===== config.mk =====
export PLATFORM = asap7
export DESIGN_NAME = rom_fetch_ctrl
export DESIGN_NICKNAME = d
export VERILOG_FILES = /design/src/rtl/rom_fetch_ctrl_pkg.sv /design/src/rtl/rom_fetch_ctrl_fetch_pc.sv /design/src/rtl/rom_fetch_ctrl.sv
export SDC_FILE = /design/constraint.sdc
export NUM_CORES = 1
export LEC_CHECK = 0
export BUFFER_PORTS_ARGS = -buffer_cell BUFx2_ASAP7_75t_R
export CORE_AREA = 1 1 8.3 10.3
export CORNER = BC
export DETAILED_ROUTE_END_ITERATION = 12
export DIE_AREA = 0 0 9.3 11.3
export PLACE_DENSITY = 0.83
export SYNTH_ARGS = -nofsm -noshare
export SYNTH_HDL_FRONTEND = slang
export SYNTH_SLANG_ARGS = --single-unit

===== constraint.sdc =====
# times in ps, capacitances in fF
create_clock -name clk -period 250 [get_ports clk]
set_input_delay 37.5 -clock clk [delete_from_list [all_inputs] [get_ports clk]]
set_output_delay 37.5 -clock clk [all_outputs]
set_load 1 [all_outputs]

===== src/rtl/rom_fetch_ctrl_pkg.sv =====
// Shared fetch definitions: state encoding, opcode field layout and ROM geometry defaults.
package rom_fetch_ctrl_pkg;

    typedef enum logic [1:0] {
        ST_IDLE  = 2'd0,
        ST_FETCH = 2'd1,
        ST_ISSUE = 2'd2,
        ST_HALT  = 2'd3
    } fetch_state_e;

    localparam int          ROM_AW_DEF  = 8;
    localparam int          ROM_DW_DEF  = 26;
    localparam int          OP_W        = 5;
    localparam int          OP_LSB_DEF  = 20;
    localparam logic [4:0]  OP_EXIT     = 5'h1F;

endpackage


===== src/rtl/rom_fetch_ctrl_fetch_pc.sv =====
// Program counter: load has priority over increment; the wrap flag is sticky until cleared.
module fetch_pc #(
    parameter int              AW       = 8,
    parameter logic [AW-1:0]   RESET_PC = '0
) (
    input  logic          clk,
    input  logic          rst_n,
    input  logic          load_i,
    input  logic [AW-1:0] load_val_i,
    input  logic          inc_i,
    input  logic          clr_wrap_i,
    output logic [AW-1:0] pc_o,
    output logic          wrapped_o
);

    logic [AW-1:0] pc_q;
    logic          wrap_q;

    always_ff @(posedge clk or negedge rst_n) begin
        if (!rst_n) begin
            pc_q   <= RESET_PC;
            wrap_q <= 1'b0;
        end else begin
            if (load_i) begin
                pc_q <= load_val_i;
            end else if (inc_i) begin
                pc_q <= pc_q + AW'(1);
            end
            // a redirect load never sets the flag, only a real increment past the top
            if (clr_wrap_i) begin
                wrap_q <= 1'b0;
            end else if (inc_i && !load_i && (pc_q == {AW{1'b1}})) begin
                wrap_q <= 1'b1;
            end
        end
    end

    assign pc_o      = pc_q;
    assign wrapped_o = wrap_q;

endmodule


===== src/rtl/rom_fetch_ctrl.sv =====
// Instruction-fetch sequencer: owns the PC, registers ROM words and offers them over valid/ready.
// state | meaning
// IDLE  | waiting for start
// FETCH | reading ROM at pc, instruction register empty
// ISSUE | instruction offered (inst_valid=1), refilled back-to-back on accept
// HALT  | EXIT consumed, fetch frozen until start
module rom_fetch_ctrl
    import rom_fetch_ctrl_pkg::*;
#(
    parameter int              AW       = ROM_AW_DEF,
    parameter int              DW       = ROM_DW_DEF,
    parameter logic [AW-1:0]   RESET_PC = '0,
    parameter int              OP_LSB   = OP_LSB_DEF,
    parameter logic [4:0]      HALT_OP  = OP_EXIT
) (
    input  logic          clk,
    input  logic          rst_n,
    input  logic          start,
    output logic [AW-1:0] rom_addr,
    input  logic [DW-1:0] rom_dout,
    output logic [DW-1:0] inst_data,
    output logic [AW-1:0] inst_pc,
    output logic          inst_valid,
    input  logic          inst_ready,
    input  logic          redirect_valid,
    input  logic [AW-1:0] redirect_addr,
    output logic          busy,
    output logic          halted,
    output logic          pc_wrapped
);

    fetch_state_e  state_q;
    logic [DW-1:0] inst_data_q;
    logic [AW-1:0] inst_pc_q;
    logic          inst_valid_q;
    logic          busy_q;
    logic          halted_q;

    logic [AW-1:0] pc;
    logic          start_ok;
    logic          is_halt;
    logic          pc_load;
    logic [AW-1:0] pc_load_val;
    logic          pc_inc;

    always_comb begin
        start_ok    = start && ((state_q == ST_IDLE) || (state_q == ST_HALT));
        is_halt     = (inst_data_q[OP_LSB +: OP_W] == HALT_OP);
        pc_load     = start_ok ||
                      (redirect_valid && ((state_q == ST_FETCH) || (state_q == ST_ISSUE)));
        pc_load_val = start_ok ? RESET_PC : redirect_addr;
        // pc_inc also marks the cycles where the instruction register captures rom_dout
        pc_inc      = ((state_q == ST_FETCH) && !redirect_valid) ||
                      ((state_q == ST_ISSUE) && !redirect_valid && inst_ready && !is_halt);
    end

    fetch_pc #(
        .AW       (AW),
        .RESET_PC (RESET_PC)
    ) u_fetch_pc (
        .clk        (clk),
        .rst_n      (rst_n),
        .load_i     (pc_load),
        .load_val_i (pc_load_val),
        .inc_i      (pc_inc),
        .clr_wrap_i (start_ok),
        .pc_o       (pc),
        .wrapped_o  (pc_wrapped)
    );

    always_ff @(posedge clk or negedge rst_n) begin
        if (!rst_n) begin
            state_q      <= ST_IDLE;
            inst_data_q  <= '0;
            inst_pc_q    <= '0;
            inst_valid_q <= 1'b0;
            busy_q       <= 1'b0;
            halted_q     <= 1'b0;
        end else begin
            if (pc_inc) begin
                inst_data_q <= rom_dout;
                inst_pc_q   <= pc;
            end
            unique case (state_q)
                ST_IDLE, ST_HALT: begin
                    if (start) begin
                        state_q  <= ST_FETCH;
                        busy_q   <= 1'b1;
                        halted_q <= 1'b0;
                    end
                end
                ST_FETCH: begin
                    if (!redirect_valid) begin
                        state_q      <= ST_ISSUE;
                        inst_valid_q <= 1'b1;
                    end
                end
                ST_ISSUE: begin
                    if (redirect_valid) begin
                        state_q      <= ST_FETCH;
                        inst_valid_q <= 1'b0;
                    end else if (inst_ready && is_halt) begin
                        state_q      <= ST_HALT;
                        inst_valid_q <= 1'b0;
                        busy_q       <= 1'b0;
                        halted_q     <= 1'b1;
                    end
                end
                default: begin
                    state_q <= ST_IDLE;
                end
            endcase
        end
    end

    assign rom_addr   = pc;
    assign inst_data  = inst_data_q;
    assign inst_pc    = inst_pc_q;
    assign inst_valid = inst_valid_q;
    assign busy       = busy_q;
    assign halted     = halted_q;

endmodule

### Yosys cells after proc, flatten, opt, wreduce, memory -nomap -nowiden

Index checks and enable logic that the tools add are counted.

| storage, ports and cells | value |
|---|---|
| flip-flop bits (word level) | 48 |
| output and inout bits | 46 |
| logic and storage cells | 65 |

| operators by class | value |
|---|---|
| $add $sub $neg | 1 |
| equal/unequal tests | 10 |
| muxes and demuxes | 21 |
| reduce and logical (&&, ||, !) cells | 25 |

Operator list:

| kind | number |
|---|---|
| $mux 8 | 3 |
| $mux 1 | 10 |
| $logic_and 1x1->1 | 9 |
| $add 8x1->8 const B | 1 |
| $eq 8x8->1 const B | 1 |
| $mux 2 | 4 |
| $reduce_bool 2->1 | 4 |
| $ne 2x2->1 const B | 3 |
| $pmux 1 s2 | 3 |
| $pmux 2 s3 | 1 |
| $reduce_and 3->1 | 2 |
| $eq 5x5->1 const B | 1 |
| $eq 2x2->1 const B | 2 |
| $logic_or 1x1->1 | 4 |
| $reduce_and 4->1 | 1 |
| $logic_not 1->1 | 3 |
| $ne 3x2->1 const B | 1 |
| $eq 2x1->1 const B | 1 |
| $logic_not 2->1 | 1 |
| $ne 2x1->1 const B | 1 |
| $reduce_or 2->1 | 1 |

### Depth between registers and ports, before layout

Gate-level depths: netlist (run 1).

| depth | value |
|---|---|
| depth after elaboration | 9 |
| depth in mapped cells | 8 |

### Hierarchy

From an unflattened synthesis (run 1), not the netlist that was laid out.

| second synthesis, totals | value |
|---|---|
| cell total of the unflattened synthesis | 242 |
| area total of the unflattened synthesis | 34.919 µm² |

By module, submodules not included:

| module | times used | cells an instance | area an instance (µm²) | sequential area each (µm²) |
|---|---|---|---|---|
| rom_fetch_ctrl | 1 | 188 | 27.527 | 14.784 |
| fetch_pc | 1 | 54 | 7.392 | 3.412 |

### Worst setup path after synthesis (run 1)

Ideal clock, no wire load.

| timing path | value |
|---|---|
| path type | register to register |
| start point | register state_q[1] |
| end point | register inst_data_q[13], in the netlist inst_data[13] |
| library setup time | 14.8 ps |
| arrival | 181.3 ps |
| slack | 53.9 ps |
| cell stages (with the launch flop) | 8 |
| buffers on the path | 2 |
| path through | DFFASRHQNx1 INVx1 AND4x2 OA21x2 BUFx6f BUFx4f AND2x2 AO21x1 |

| on the way | value |
|---|---|
| cells in the longest elaborated chain, start to end | 5 |
| elaborated cells on any way between the ends | 7 |

Ends and longest elaborated chain:

| element | RTL line | source |
|---|---|---|
| start, declared | rom_fetch_ctrl.sv:32 | `fetch_state_e state_q;` |
| start signal, assigned | rom_fetch_ctrl.sv:73 | `state_q <= ST_IDLE;` |
| start signal, assigned | rom_fetch_ctrl.sv:87 | `state_q <= ST_FETCH;` |
| start signal, assigned | rom_fetch_ctrl.sv:94 | `state_q <= ST_ISSUE;` |
| $eq 2x2->1 | rom_fetch_ctrl.sv:54 | `((state_q == ST_ISSUE) && !redirect_valid && inst_ready && !is_halt);` |
| $logic_and 1x1->1 (3 in series) | rom_fetch_ctrl.sv:54 |  |
| $logic_or 1x1->1 * | rom_fetch_ctrl.sv:53 | `pc_inc = ((state_q == ST_FETCH) && !redirect_valid) \|\|` |
| end signal, assigned | rom_fetch_ctrl.sv:81 | `inst_data_q <= rom_dout;` |
| end, declared | rom_fetch_ctrl.sv:33 | `logic [DW-1:0] inst_data_q;` |

Every way passes the cells marked *; elsewhere a longest branch is shown, timed or not.
A chain may end at the register's enable or synchronous reset.

### Worst setup path after layout (run 1)

| timing path | value |
|---|---|
| start point | register inst_data_q[23], in the netlist inst_data[23] |
| end point | register inst_data_q[22], in the netlist inst_data[22] |

| on the way | value |
|---|---|
| cells in the longest elaborated chain, start to end | 4 |

Ends and longest elaborated chain:

| element | RTL line | source |
|---|---|---|
| $eq 5x5->1 | rom_fetch_ctrl.sv:48 | `is_halt = (inst_data_q[OP_LSB +: OP_W] == HALT_OP);` |
| $logic_not 1->1 | rom_fetch_ctrl.sv:54 |  |
| $logic_and 1x1->1 | rom_fetch_ctrl.sv:54 |  |
| $logic_or 1x1->1 | rom_fetch_ctrl.sv:53 |  |

No other way between the ends.

==> metrics.md, run 1 <==
| Metric | Value |
|---|---|
| Final ANT Viol Nets | `0` |
| GRT Overall Usage | `0.0784` |
| First-pass GRT wire length | `1.05 mm` |
| Post-CTS Setup Bufs | `0` |
| Final critical-path required period | `218 ps` |
| Fill count | `slightly below 400` |
| CP Data Required Time | `279 ps` |
| Vias in the first global route | `2436` |
| Power share of the clock group | `0.109` |
| IO Count | `85` |
| Worst skew pair latency | `42 ps` |
| ANT cells | `0` |
| Die Y | `between 10 and 15 µm` |
| Post-Syn Area | `33.5 µm²` |
| Fin. max-slew vios | `0` |
| Fin cells | `around 440` |
| Commonest cells after routing, fill and taps aside | `BUFx2, INVx1, DFFASRHQNx1, TIEHIx1, AO21x1` |
| Syn Inst Count | `234` |
| CP startpoint kind | `flip-flop` |
| CTS Hold Bufs | `0` |
| DRT iter0 DRCs | `20` |
| Dpl cell area | `43.0 µm²` |
| Element type at the critical path end | `flip-flop` |
| CTS HTree Levels | `2` |
| Max Freq | `4580 MHz` |
| Placed insts | `427` |
| Starting density of the core | `0.504` |
| FF+latch count, synth | `between 40 and 50` |
| Crit path kind | `reg -> reg` |
| Static Leak | `19.6 nW` |
| Sequential fraction of the synthesis area | `0.543` |
| Pin count of the biggest net entering global routing | `49` |
| NetSw | `0.491 mW` |
| Hold Fails Final Rpt | `0` |
| Crit-path cells | `OR5x1 -> AND4x2 -> OAI21x1 -> BUFx3 -> AO21x1` |
| Rel. slew slack | `0.486` |
| Wire length per cell | `1.50 µm` |
| Setup violations, final | `0` |
| Max Cap Viol | `0` |
| Final period util | `0.873` |
| Actual slew at the worst max-slew pin | `~160 ps` |
| Total die area | `roughly 110 µm²` |
| Setup TNS Final | `0 ps` |
| Final nets | `406` |
| Most common cell after layout, fill and taps aside | `BUFx2` |
| Grt ovf | `0` |
| Via/cell ratio | `5.69` |
| Detailed Route WL | `654 µm` |
| Slowest cell on crit path | `DFFASRHQNx1` |
| Cell variety after synth | `25` |
| Final Power | `1.36 mW` |
| Clock-pin slew on the worst setup and hold paths | `33 ps` |
| Clock Skew | `4.20 ps` |
| Design area | `about 44 µm²` |
| Clock Root Buffer | `BUFx2` |
| # rows | `34` |
| Crit path arrival time | `247 ps` |
| CTS tree | `done` |
| Via count | `2481` |
| Status | `finished, final reports clean` |
| Layout cell share with drive strength beyond 1 | `0.394` |
| PortBufs | `84` |
| CTS resizes | `0` |
| Synth Area per Inst | `0.143 µm²` |
| Worst Hold Slack | `4.18 ps` |
| Internal power | `0.865 mW` |
| Core ar. | `66.4 µm²` |
| Hold Path Depth | `2` |
| Max IR drop VDD | `6.34 mV` |
| DP HPWL | `about 520 µm` |
| Clock Tree Buf Depth | `2` |
| Residual DRC count | `0` |
| Synth-to-Final Area Change | `30.8%` |
| Pwr per Cell Area | `about 31000 mW/mm²` |
| Slowest stage delay, CP | `48 ps` |
| RSZ-0062 raised after global routing | `no` |
| Sequential Power Share | `0.404` |
| Sink Count | `48` |
| Gpl congestion | `~0.57` |
| Largest fanout on the critical path | `19` |
| Worst Hold Class | `in -> reg` |
| Sw frac | `0.362` |
| Ys Warns | `1` |
| Width of the chip | `9.30 µm` |
| Pre-antenna DRT Iters | `3` |
| Total CTS buffers | `5` |
| Worst reg-to-reg path cell count | `5` |
| Comb pwr share | `0.488` |
[kinds of logic (layout without fill, tap and decap cells)]
kind of cell	Yosys count	in the layout	share of synthesized area
buf+inv	61	148	0.0962
xor+xnor	3	3	0.0144
simple gates	57	57	0.154
other cells	1	48	0.00131
compound gates	64	64	0.191
flops	48	48	0.543
[area by class of cell]
type | count | area, µm² | share of cell area
clock buffers | 6 | 0.539 | 0.0123
clock inverters | 2 | 0.175 | 0.00399
inverters | 51 | 2.23 | 0.0509
multi-input cells | 124 | 12.0 | 0.275
flip-flops and latches | 48 | 18.2 | 0.415
well taps | 68 | 1.98 | 0.0453
tie cells | 48 | 2.10 | 0.0479
repair buffers | 89 | 6.55 | 0.149
[critical path, delay by kind of cell, from the launching register on]
| family | cells | cell delay, ps |
|---|---|---|
| AND/OR/NAND/NOR | 2 | 56 |
| buffers and inverters | 1 | 36 |
| AO/OA/AOI/OAI | 2 | 59 |
| flip-flops | 1 | 48 |
[per-stage QoR]
| stage | utilization | worst slack [ps] |
|---|---|---|
| floorplan | - | 53.9 |
| detailed placement | 0.648 | 40.1 |
| global placement | 0.648 | 42.1 |
| CTS | 0.658 | 34.3 |
| finish | 0.660 | 31.9 |
| global route | 0.660 | 25.7 |
[cells in the mapped netlist]
library cell   n  area [µm²]
AND2x2        28        2.45
AND4x2         1       0.117
AO21x1        33        2.89
AO22x1         3       0.394
AO32x1         5       0.583
AOI21x1        3       0.350
BUFx2          4       0.292
BUFx3          2       0.175
BUFx4f         2       0.233
BUFx6f         2       0.292
DFFASRHQNx1   48        18.2
INVx1         51        2.23
NAND2x1       12        1.05
NAND3x1        1       0.160
NOR2x1         3       0.262
OA211x2        2       0.233
OA21x2        12        1.22
OAI21x1        5       0.583
OAI22x1        1       0.146
OR2x2          2       0.175
OR3x1          6       0.525
OR4x1          3       0.306
OR5x1          1       0.117
TIEHIx1        1      0.0437
XNOR2x2        3       0.481
[flip-flops by register name, indices dropped and copies added (netlist names)]
signal / cells
inst_valid: 1
u_fetch_pc.pc_o: 8
state_q: 2
busy: 1
u_fetch_pc.wrapped_o: 1
inst_data: 26
inst_pc: 8
halted: 1
[worst paths after layout]
path	startpoint	end	slack, ps
max in group asynchronous	rst_n	u_fetch_pc.pc_o[2]	194
min in group asynchronous	rst_n	busy	15
worst max-delay path	inst_data[23]	inst_data[22]	32
worst max register to register	inst_data[23]	inst_data[22]	32
worst min register to register	u_fetch_pc.wrapped_o	u_fetch_pc.wrapped_o	41
worst min-delay path	redirect_addr[6]	u_fetch_pc.pc_o[6]	4
[power by group through the flow]
stage / registers [mW] / clock network [mW] / logic, mW
floorplan: 0.538 / 0 / 0.498
global placement: 0.554 / 0 / 0.657
detailed placement: 0.557 / 0 / 0.665
CTS: 0.548 / 0.149 / 0.667
global route: 0.556 / 0.157 / 0.698
finish: 0.548 / 0.147 / 0.661
[routing by layer]
layer / GRT usage / up-vias / wire [µm]
M7: 0 / - / 0
M6: 0 / 0 / 0
M5: 0.0344 / 0 / 42
M4: 0.0334 / 51 / 68
M3: 0.162 / 164 / 322
M2: 0.155 / 1311 / 221
M1: - / 955 / -
(Power assumes the default switching activity.)
==> run 2, diff against run 1 <==
--- a/config.mk
+++ b/config.mk
@@ -6,11 +6,11 @@
 export NUM_CORES = 1
 export LEC_CHECK = 0
 export BUFFER_PORTS_ARGS = -buffer_cell BUFx2_ASAP7_75t_R
-export CORE_AREA = 1 1 8.3 10.3
+export CORE_AREA = 1 1 8.7 10.8
 export CORNER = BC
 export DETAILED_ROUTE_END_ITERATION = 12
-export DIE_AREA = 0 0 9.3 11.3
-export PLACE_DENSITY = 0.83
+export DIE_AREA = 0 0 9.7 11.8
+export PLACE_DENSITY = 0.79
 export SYNTH_ARGS = -nofsm -noshare
 export SYNTH_HDL_FRONTEND = slang
 export SYNTH_SLANG_ARGS = --single-unit
==> constraint.sdc (replaced) <==
# times in ps, capacitances in fF
create_clock -name clk -period 200 [get_ports clk]
set_input_delay 30 -clock clk [delete_from_list [all_inputs] [get_ports clk]]
set_output_delay 30 -clock clk [all_outputs]
set_load 1 [all_outputs]
==> run 2 against run 1 <==
  * Sequential power increased by 20%
  * Critical path type unchanged
  * Sequential share of layout area decreased by 2.0 points
  * Flip-flop and latch count unchanged
  * Largest cell class unchanged
==> metrics.md, run 2 (synthesis gave the netlist of run 1 again) <==
| Metric | Value |
|---|---|
| Status | `finished, final reports clean (unchanged)` |
| Residual DRC count | `0 (unchanged)` |
| # rows | `36 (was 34)` |
| Worst reg-to-reg path cell count | `6 (was 5)` |
| CTS HTree Levels | `2 (unchanged)` |
| Worst Hold Slack | `7.01 ps (was 4.18 ps)` |
| Worst setup endpoint | `inst_data[22] (unchanged)` |
| Worst Hold Class | `in -> reg (unchanged)` |
| IO Count | `85 (unchanged)` |
| Area occupied by registers | `18.2 µm² (unchanged)` |
| Final nets | `430 (was 406)` |
| Static Leak | `21.8 nW (was 19.6 nW)` |
| Fill count | `432 (was 392)` |
| Die Y | `11.8 µm (was 11.3 µm)` |
| GRT Overall Usage | `0.0738 (was 0.0784)` |
| R2r startpoint | `inst_data[23] (unchanged)` |
| Design area | `46.1 µm² (was 43.8 µm²)` |
| Clock Root Buffer | `BUFx2 (unchanged)` |
| CP startpoint | `inst_data[23] (unchanged)` |
| Worst reg2reg setup slack | `2 ps (was 32 ps)` |
| Vias in the first global route | `2541 (was 2436)` |
| Setup TNS Final | `0 ps (unchanged)` |
| Width of the chip | `9.70 µm (was 9.30 µm)` |
| Via/cell ratio | `5.55 (was 5.69)` |
| CP startpoint kind | `flip-flop (unchanged)` |
| Hold Fails Final Rpt | `0 (unchanged)` |
| Element type at the critical path end | `flip-flop (unchanged)` |
| Setup violations, final | `0 (unchanged)` |
| Final critical-path required period | `198 ps (was 218 ps)` |
| Clock Skew | `4.73 ps (was 4.20 ps)` |
| Worst skew pair latency | `41 ps (was 42 ps)` |
| Max reg flops | `26 (unchanged)` |
| Via count | `2571 (was 2481)` |
| Pre-antenna DRT Iters | `3 (unchanged)` |
| ANT cells | `0 (unchanged)` |
| Max IR drop VDD | `7.06 mV (was 6.34 mV)` |
| Crit path kind | `reg -> reg (unchanged)` |
| Crit path arrival time | `226 ps (was 247 ps)` |
| Pin count of the biggest net entering global routing | `49 (unchanged)` |
| Most common cell after layout, fill and taps aside | `BUFx2 (unchanged)` |
| Rel. slew slack | `0.527 (was 0.486)` |
| RSZ-0062 raised after global routing | `yes (was no)` |
| First-pass GRT wire length | `1.11 mm (was 1.05 mm)` |
| Clock Tree Buf Depth | `2 (unchanged)` |
| Largest fanout on the critical path | `14 (was 19)` |
| Dpl cell area | `44.4 µm² (was 43.0 µm²)` |
| Hold Path Depth | `3 (was 2)` |
| Core ar. | `74.5 µm² (was 66.4 µm²)` |
| Max Cap Viol | `0 (unchanged)` |
| Final ANT Viol Nets | `0 (unchanged)` |
| Commonest cells after routing, fill and taps aside | `BUFx2, INVx1, DFFASRHQNx1, TIEHIx1, AO21x1 (unchanged)` |
| Actual slew at the worst max-slew pin | `151 ps (was 165 ps)` |
| Gpl congestion | `0.512 (was 0.569)` |
| Pwr per Cell Area | `38600 mW/mm² (was 30900 mW/mm²)` |
| Clock-pin slew on the worst setup and hold paths | `32 ps (was 33 ps)` |
| DRT iter0 DRCs | `54 (was 20)` |
| Reg2Reg Capture Point | `inst_data[22] (unchanged)` |
| Sink Count | `48 (unchanged)` |
| PortBufs | `84 (unchanged)` |
| DP HPWL | `533 µm (was 517 µm)` |
| Grt ovf | `0 (unchanged)` |
| Fin. max-slew vios | `0 (unchanged)` |
| CP Data Required Time | `227 ps (was 279 ps)` |
| Starting density of the core | `0.450 (was 0.504)` |
| Total CTS buffers | `5 (unchanged)` |
| Total die area | `114 µm² (was 105 µm²)` |
| Detailed Route WL | `676 µm (was 654 µm)` |
| Max Freq | `5040 MHz (was 4580 MHz)` |
| CTS tree | `done (unchanged)` |
| Layout cell share with drive strength beyond 1 | `0.430 (was 0.394)` |
| Wire length per cell | `1.46 µm (was 1.50 µm)` |
| Synth-to-Final Area Change | `37.6% (was 30.8%)` |
| Final period util | `0.991 (was 0.873)` |
| Multi-input logic area | `12.0 µm² (unchanged)` |
==> run 2: power breakdown <==
part	leakage (nW)	internal (mW)	switching, mW
registers	5.49	0.583	0.0744
clock network	0.451	0.0612	0.115
logic	15.9	0.508	0.438
total	21.8	1.15	0.627
==> run 2: worst min path at each step <==
stage	start	to
floorplan	rst_n	busy
CTS	redirect_valid	state_q[1]
finish	redirect_valid	state_q[1]
global placement	u_fetch_pc.wrapped_o	u_fetch_pc.wrapped_o
global route	redirect_valid	state_q[1]
detailed placement	u_fetch_pc.wrapped_o	u_fetch_pc.wrapped_o
==> run 2: timing repair <==
item                                    CTS  global route
setup buffers                             0             5
hold endpoints to repair                  8             0
resized for setup                         0             0
hold buffers                              8             0
endpoints found under the setup margin    0            25
==> run 2: cell type report <==
cell class	instances	share of cell area
Sequential cell	48	0.395
Multi-Input combinational cell	124	0.261
Timing Repair Buffer	113	0.190
Inverter	51	0.0484
Tap cell	72	0.0456
Tie cell	48	0.0456
Clock buffer	6	0.0117
Clock inverter	1	0.00221
==> run 2: routing by layer <==
layer	global-route usage	wire length (µm)
M2	0.143	226
M3	0.158	335
M4	0.0211	53
M5	0.0356	58
M6	0.00655	2
M7	0	0
==> run 2: critical path, stage by stage (launching register included) <==
cell	delay, ps
DFFASRHQNx1	48
OR5x1	21
AND4x2	31
OA21x2	28
BUFx3	25
AND2x2	18
AO21x1	11
==> run 2: per-stage QoR <==
step | total power [mW] | setup slack, ps | instances | util
detailed placement | 1.59 | 7.48 | 443 | 0.595
floorplan | 1.29 | 3.92 | 281 | -
CTS | 1.77 | 1.61 | 458 | 0.612
global placement | 1.58 | 10.4 | 443 | 0.595
global route | 1.85 | -2.36 | 463 | 0.618
finish | 1.78 | 1.72 | 463 | 0.618
==> run 3, diff against run 2 <==
==> constraint.sdc (replaced) <==
# times in ps, capacitances in fF
create_clock -name clk -period 200 [get_ports clk]
set_input_delay 10 -clock clk [delete_from_list [all_inputs] [get_ports clk]]
set_output_delay 10 -clock clk [all_outputs]
set_load 1 [all_outputs]
==> run 3 against run 2 <==
  * The run now ends with negative hold slack unresolved
  * Largest power group unchanged
  * Count of clock-buffer cells in the layout unchanged
  * Highest routed layer unchanged
  * Fmax up 0.53%
  * Flip-flop and latch count unchanged
  * Global-route usage up 0.43 points
  * Worst setup slack better by 1.1 ps
  * Design area up 7.7%
  * Combinational power up 2%
  * Clock power about the same
  * Non-clock buffer count up 50
==> metrics.md, run 3 (synthesis gave the netlist of run 1 again) <==
| Metric | Value |
|---|---|
| Status | `finished, violations left (was finished, final reports clean)` |
| Failing checks | `negative hold slack` |
| Static Leak | `23.7 nW (was 21.8 nW)` |
| Pin count of the biggest net entering global routing | `49 (unchanged)` |
| Clock Root Buffer | `BUFx2 (unchanged)` |
| Crit path arrival time | `226 ps (about the same)` |
| Worst skew pair latency | `42 ps (was 41 ps)` |
| ANT cells | `0 (unchanged)` |
| Wire length per cell | `1.48 µm (was 1.46 µm)` |
| Hold Fails Final Rpt | `2 (was 0)` |
| Crit path kind | `reg -> reg (unchanged)` |
| CP startpoint kind | `flip-flop (unchanged)` |
| Clock Skew | `4.35 ps (was 4.73 ps)` |
| GRT Overall Usage | `0.0781 (was 0.0738)` |
| Setup TNS Final | `0 ps (unchanged)` |
| Grt ovf | `0 (unchanged)` |
| Width of the chip | `9.70 µm (unchanged)` |
| RSZ-0062 raised after global routing | `yes (unchanged)` |
| Total die area | `114 µm² (unchanged)` |
| Via count | `2784 (was 2571)` |
| Actual slew at the worst max-slew pin | `168 ps (was 151 ps)` |
| Slowest stage delay, CP | `48 ps (about the same)` |
| Final core area utilization | `0.666 (was 0.618)` |
| Max Cap Viol | `0 (unchanged)` |
| Length of routed M4 wiring | `61 µm (was 53 µm)` |
| DRT iter0 DRCs | `37 (was 54)` |
| Sink Count | `48 (unchanged)` |
| Clock-pin slew on the worst setup and hold paths | `33 ps (was 32 ps)` |
| Total CTS buffers | `5 (unchanged)` |
| Core ar. | `74.5 µm² (unchanged)` |
| Clock Tree Buf Depth | `2 (unchanged)` |
| Fin. max-slew vios | `0 (unchanged)` |
| Largest delay share family, worst path | `simple AND/OR/NAND/NOR gates (unchanged)` |
| PortBufs | `84 (unchanged)` |
| Die Y | `11.8 µm (unchanged)` |
| Max IR drop VDD | `8.03 mV (was 7.06 mV)` |
| CP Data Required Time | `229 ps (was 227 ps)` |
| Worst Hold Slack | `-1.07 ps (was 7.01 ps)` |
| Worst Hold Class | `in -> async (was in -> reg)` |
| Residual DRC count | `0 (unchanged)` |
| Fill count | `389 (was 432)` |
| First-pass GRT wire length | `1.17 mm (was 1.11 mm)` |
| Pwr per Cell Area | `36300 mW/mm² (was 38600 mW/mm²)` |
| Commonest cells after routing, fill and taps aside | `BUFx2, INVx1, DFFASRHQNx1, TIEHIx1, AO21x1 (unchanged)` |
| M3 wire length | `414 µm (was 335 µm)` |
| Final nets | `480 (was 430)` |
| Synth-to-Final Area Change | `48.1% (was 37.6%)` |
| Final ANT Viol Nets | `0 (unchanged)` |
| Pre-antenna DRT Iters | `2 (was 3)` |
| Max reg flops | `26 (unchanged)` |
| Starting density of the core | `0.450 (unchanged)` |
| Gpl congestion | `0.513 (was 0.512)` |
| Most common cell after layout, fill and taps aside | `BUFx2 (unchanged)` |
| DP HPWL | `538 µm (was 533 µm)` |
| CTS HTree Levels | `2 (unchanged)` |
| M2 WL | `233 µm (was 226 µm)` |
| CTS tree | `done (unchanged)` |
| Element type at the critical path end | `flip-flop (unchanged)` |
| CP most frequent cell | `OA21x2` |
| Slowest cell on crit path | `DFFASRHQNx1 (unchanged)` |
| Final critical-path required period | `197 ps (was 198 ps)` |
| Via/cell ratio | `5.43 (was 5.55)` |
| Layout cell share with drive strength beyond 1 | `0.494 (was 0.430)` |
| Bufs and invs on worst path | `1 (unchanged)` |
| Detailed Route WL | `758 µm (was 676 µm)` |
| Max Freq | `5070 MHz (was 5040 MHz)` |
| Crit-path cells | `OR5x1 -> AND4x2 -> OA21x2 -> BUFx3 -> NAND2x1 -> OA21x2 (was OR5x1 -> AND4x2 -> OA21x2 -> BUFx3 -> AND2x2 -> AO21x1)` |
| Final period util | `0.986 (was 0.991)` |
| Setup violations, final | `0 (unchanged)` |
| Largest fanout on the critical path | `10 (was 14)` |
| IO Count | `85 (unchanged)` |
| # rows | `36 (unchanged)` |
| Vias in the first global route | `2746 (was 2541)` |
| Rel. slew slack | `0.474 (was 0.527)` |
-- run 3: cell types whose count changed in the layout (fill, tap and decap cells not counted), sizes merged --
cell	before	now
BUF	119	169
-- run 3: worst paths after layout --
| kind | start | endpoint | slack, ps | depth (start not counted) |
|---|---|---|---|---|
| max in group asynchronous | rst_n | busy | 154 | 2 |
| max | inst_data[20] | inst_pc[7] | 3 | 6 |
| min in group clk | rom_dout[11] | inst_data[11] | 0.8 | 4 |
| max reg2reg | inst_data[20] | inst_pc[7] | 3 | 6 |
| min | rst_n | inst_data[7] | -1 | 2 |
| min reg2reg | u_fetch_pc.wrapped_o | u_fetch_pc.wrapped_o | 40 | 1 |
-- run 3: timing repair --
item | in CTS | in global routing
endpoints found under the hold margin | 55 | 16
setup buffers | 0 | 2
hold buffers | 45 | 16
setup endpoints to repair | 0 | 14
gates resized for setup | 0 | 1
-- run 3: final cells by class --
type	count	area (µm²)	share of cell area
clock buffers	6	0.539	0.0109
clock inverters	1	0.102	0.00206
inverters	51	2.23	0.0449
multi-input cells	124	12.1	0.244
flip-flops and latches	48	18.2	0.367
well taps	72	2.10	0.0423
tie cells	48	2.10	0.0423
repair buffers	163	12.3	0.247
-- run 3: power by group --
part | internal, mW | leakage [nW] | total [mW] | switching, mW
registers | 0.583 | 5.49 | 0.659 | 0.0754
clock network | 0.0614 | 0.451 | 0.179 | 0.117
logic | 0.514 | 17.8 | 0.963 | 0.449
total | 1.16 | 23.7 | 1.80 | 0.641
-- run 3: through the flow --
step	total power [mW]	hold WS (ps)	std cells	cell area (µm²)	worst slack, ps
floorplan	1.29	-6.90	281	35.6	3.92
global placement	1.58	21.5	443	44.3	11.6
detailed placement	1.59	21.8	443	44.3	8.55
CTS	1.79	0.159	495	48.2	3.40
global route	1.87	-0.377	513	49.6	-1.19
finish	1.80	-1.07	513	49.6	2.78
-- run 3: routing by layer --
layer / global-route usage / vias up / part of all wire
M1: - / 1102 / -
M2: 0.143 / 1447 / 0.31
M3: 0.183 / 177 / 0.55
M4: 0.0201 / 56 / 0.080
M5: 0.0290 / 2 / 0.061
M6: 0.00655 / 0 / 0.0026
M7: 0 / - / 0
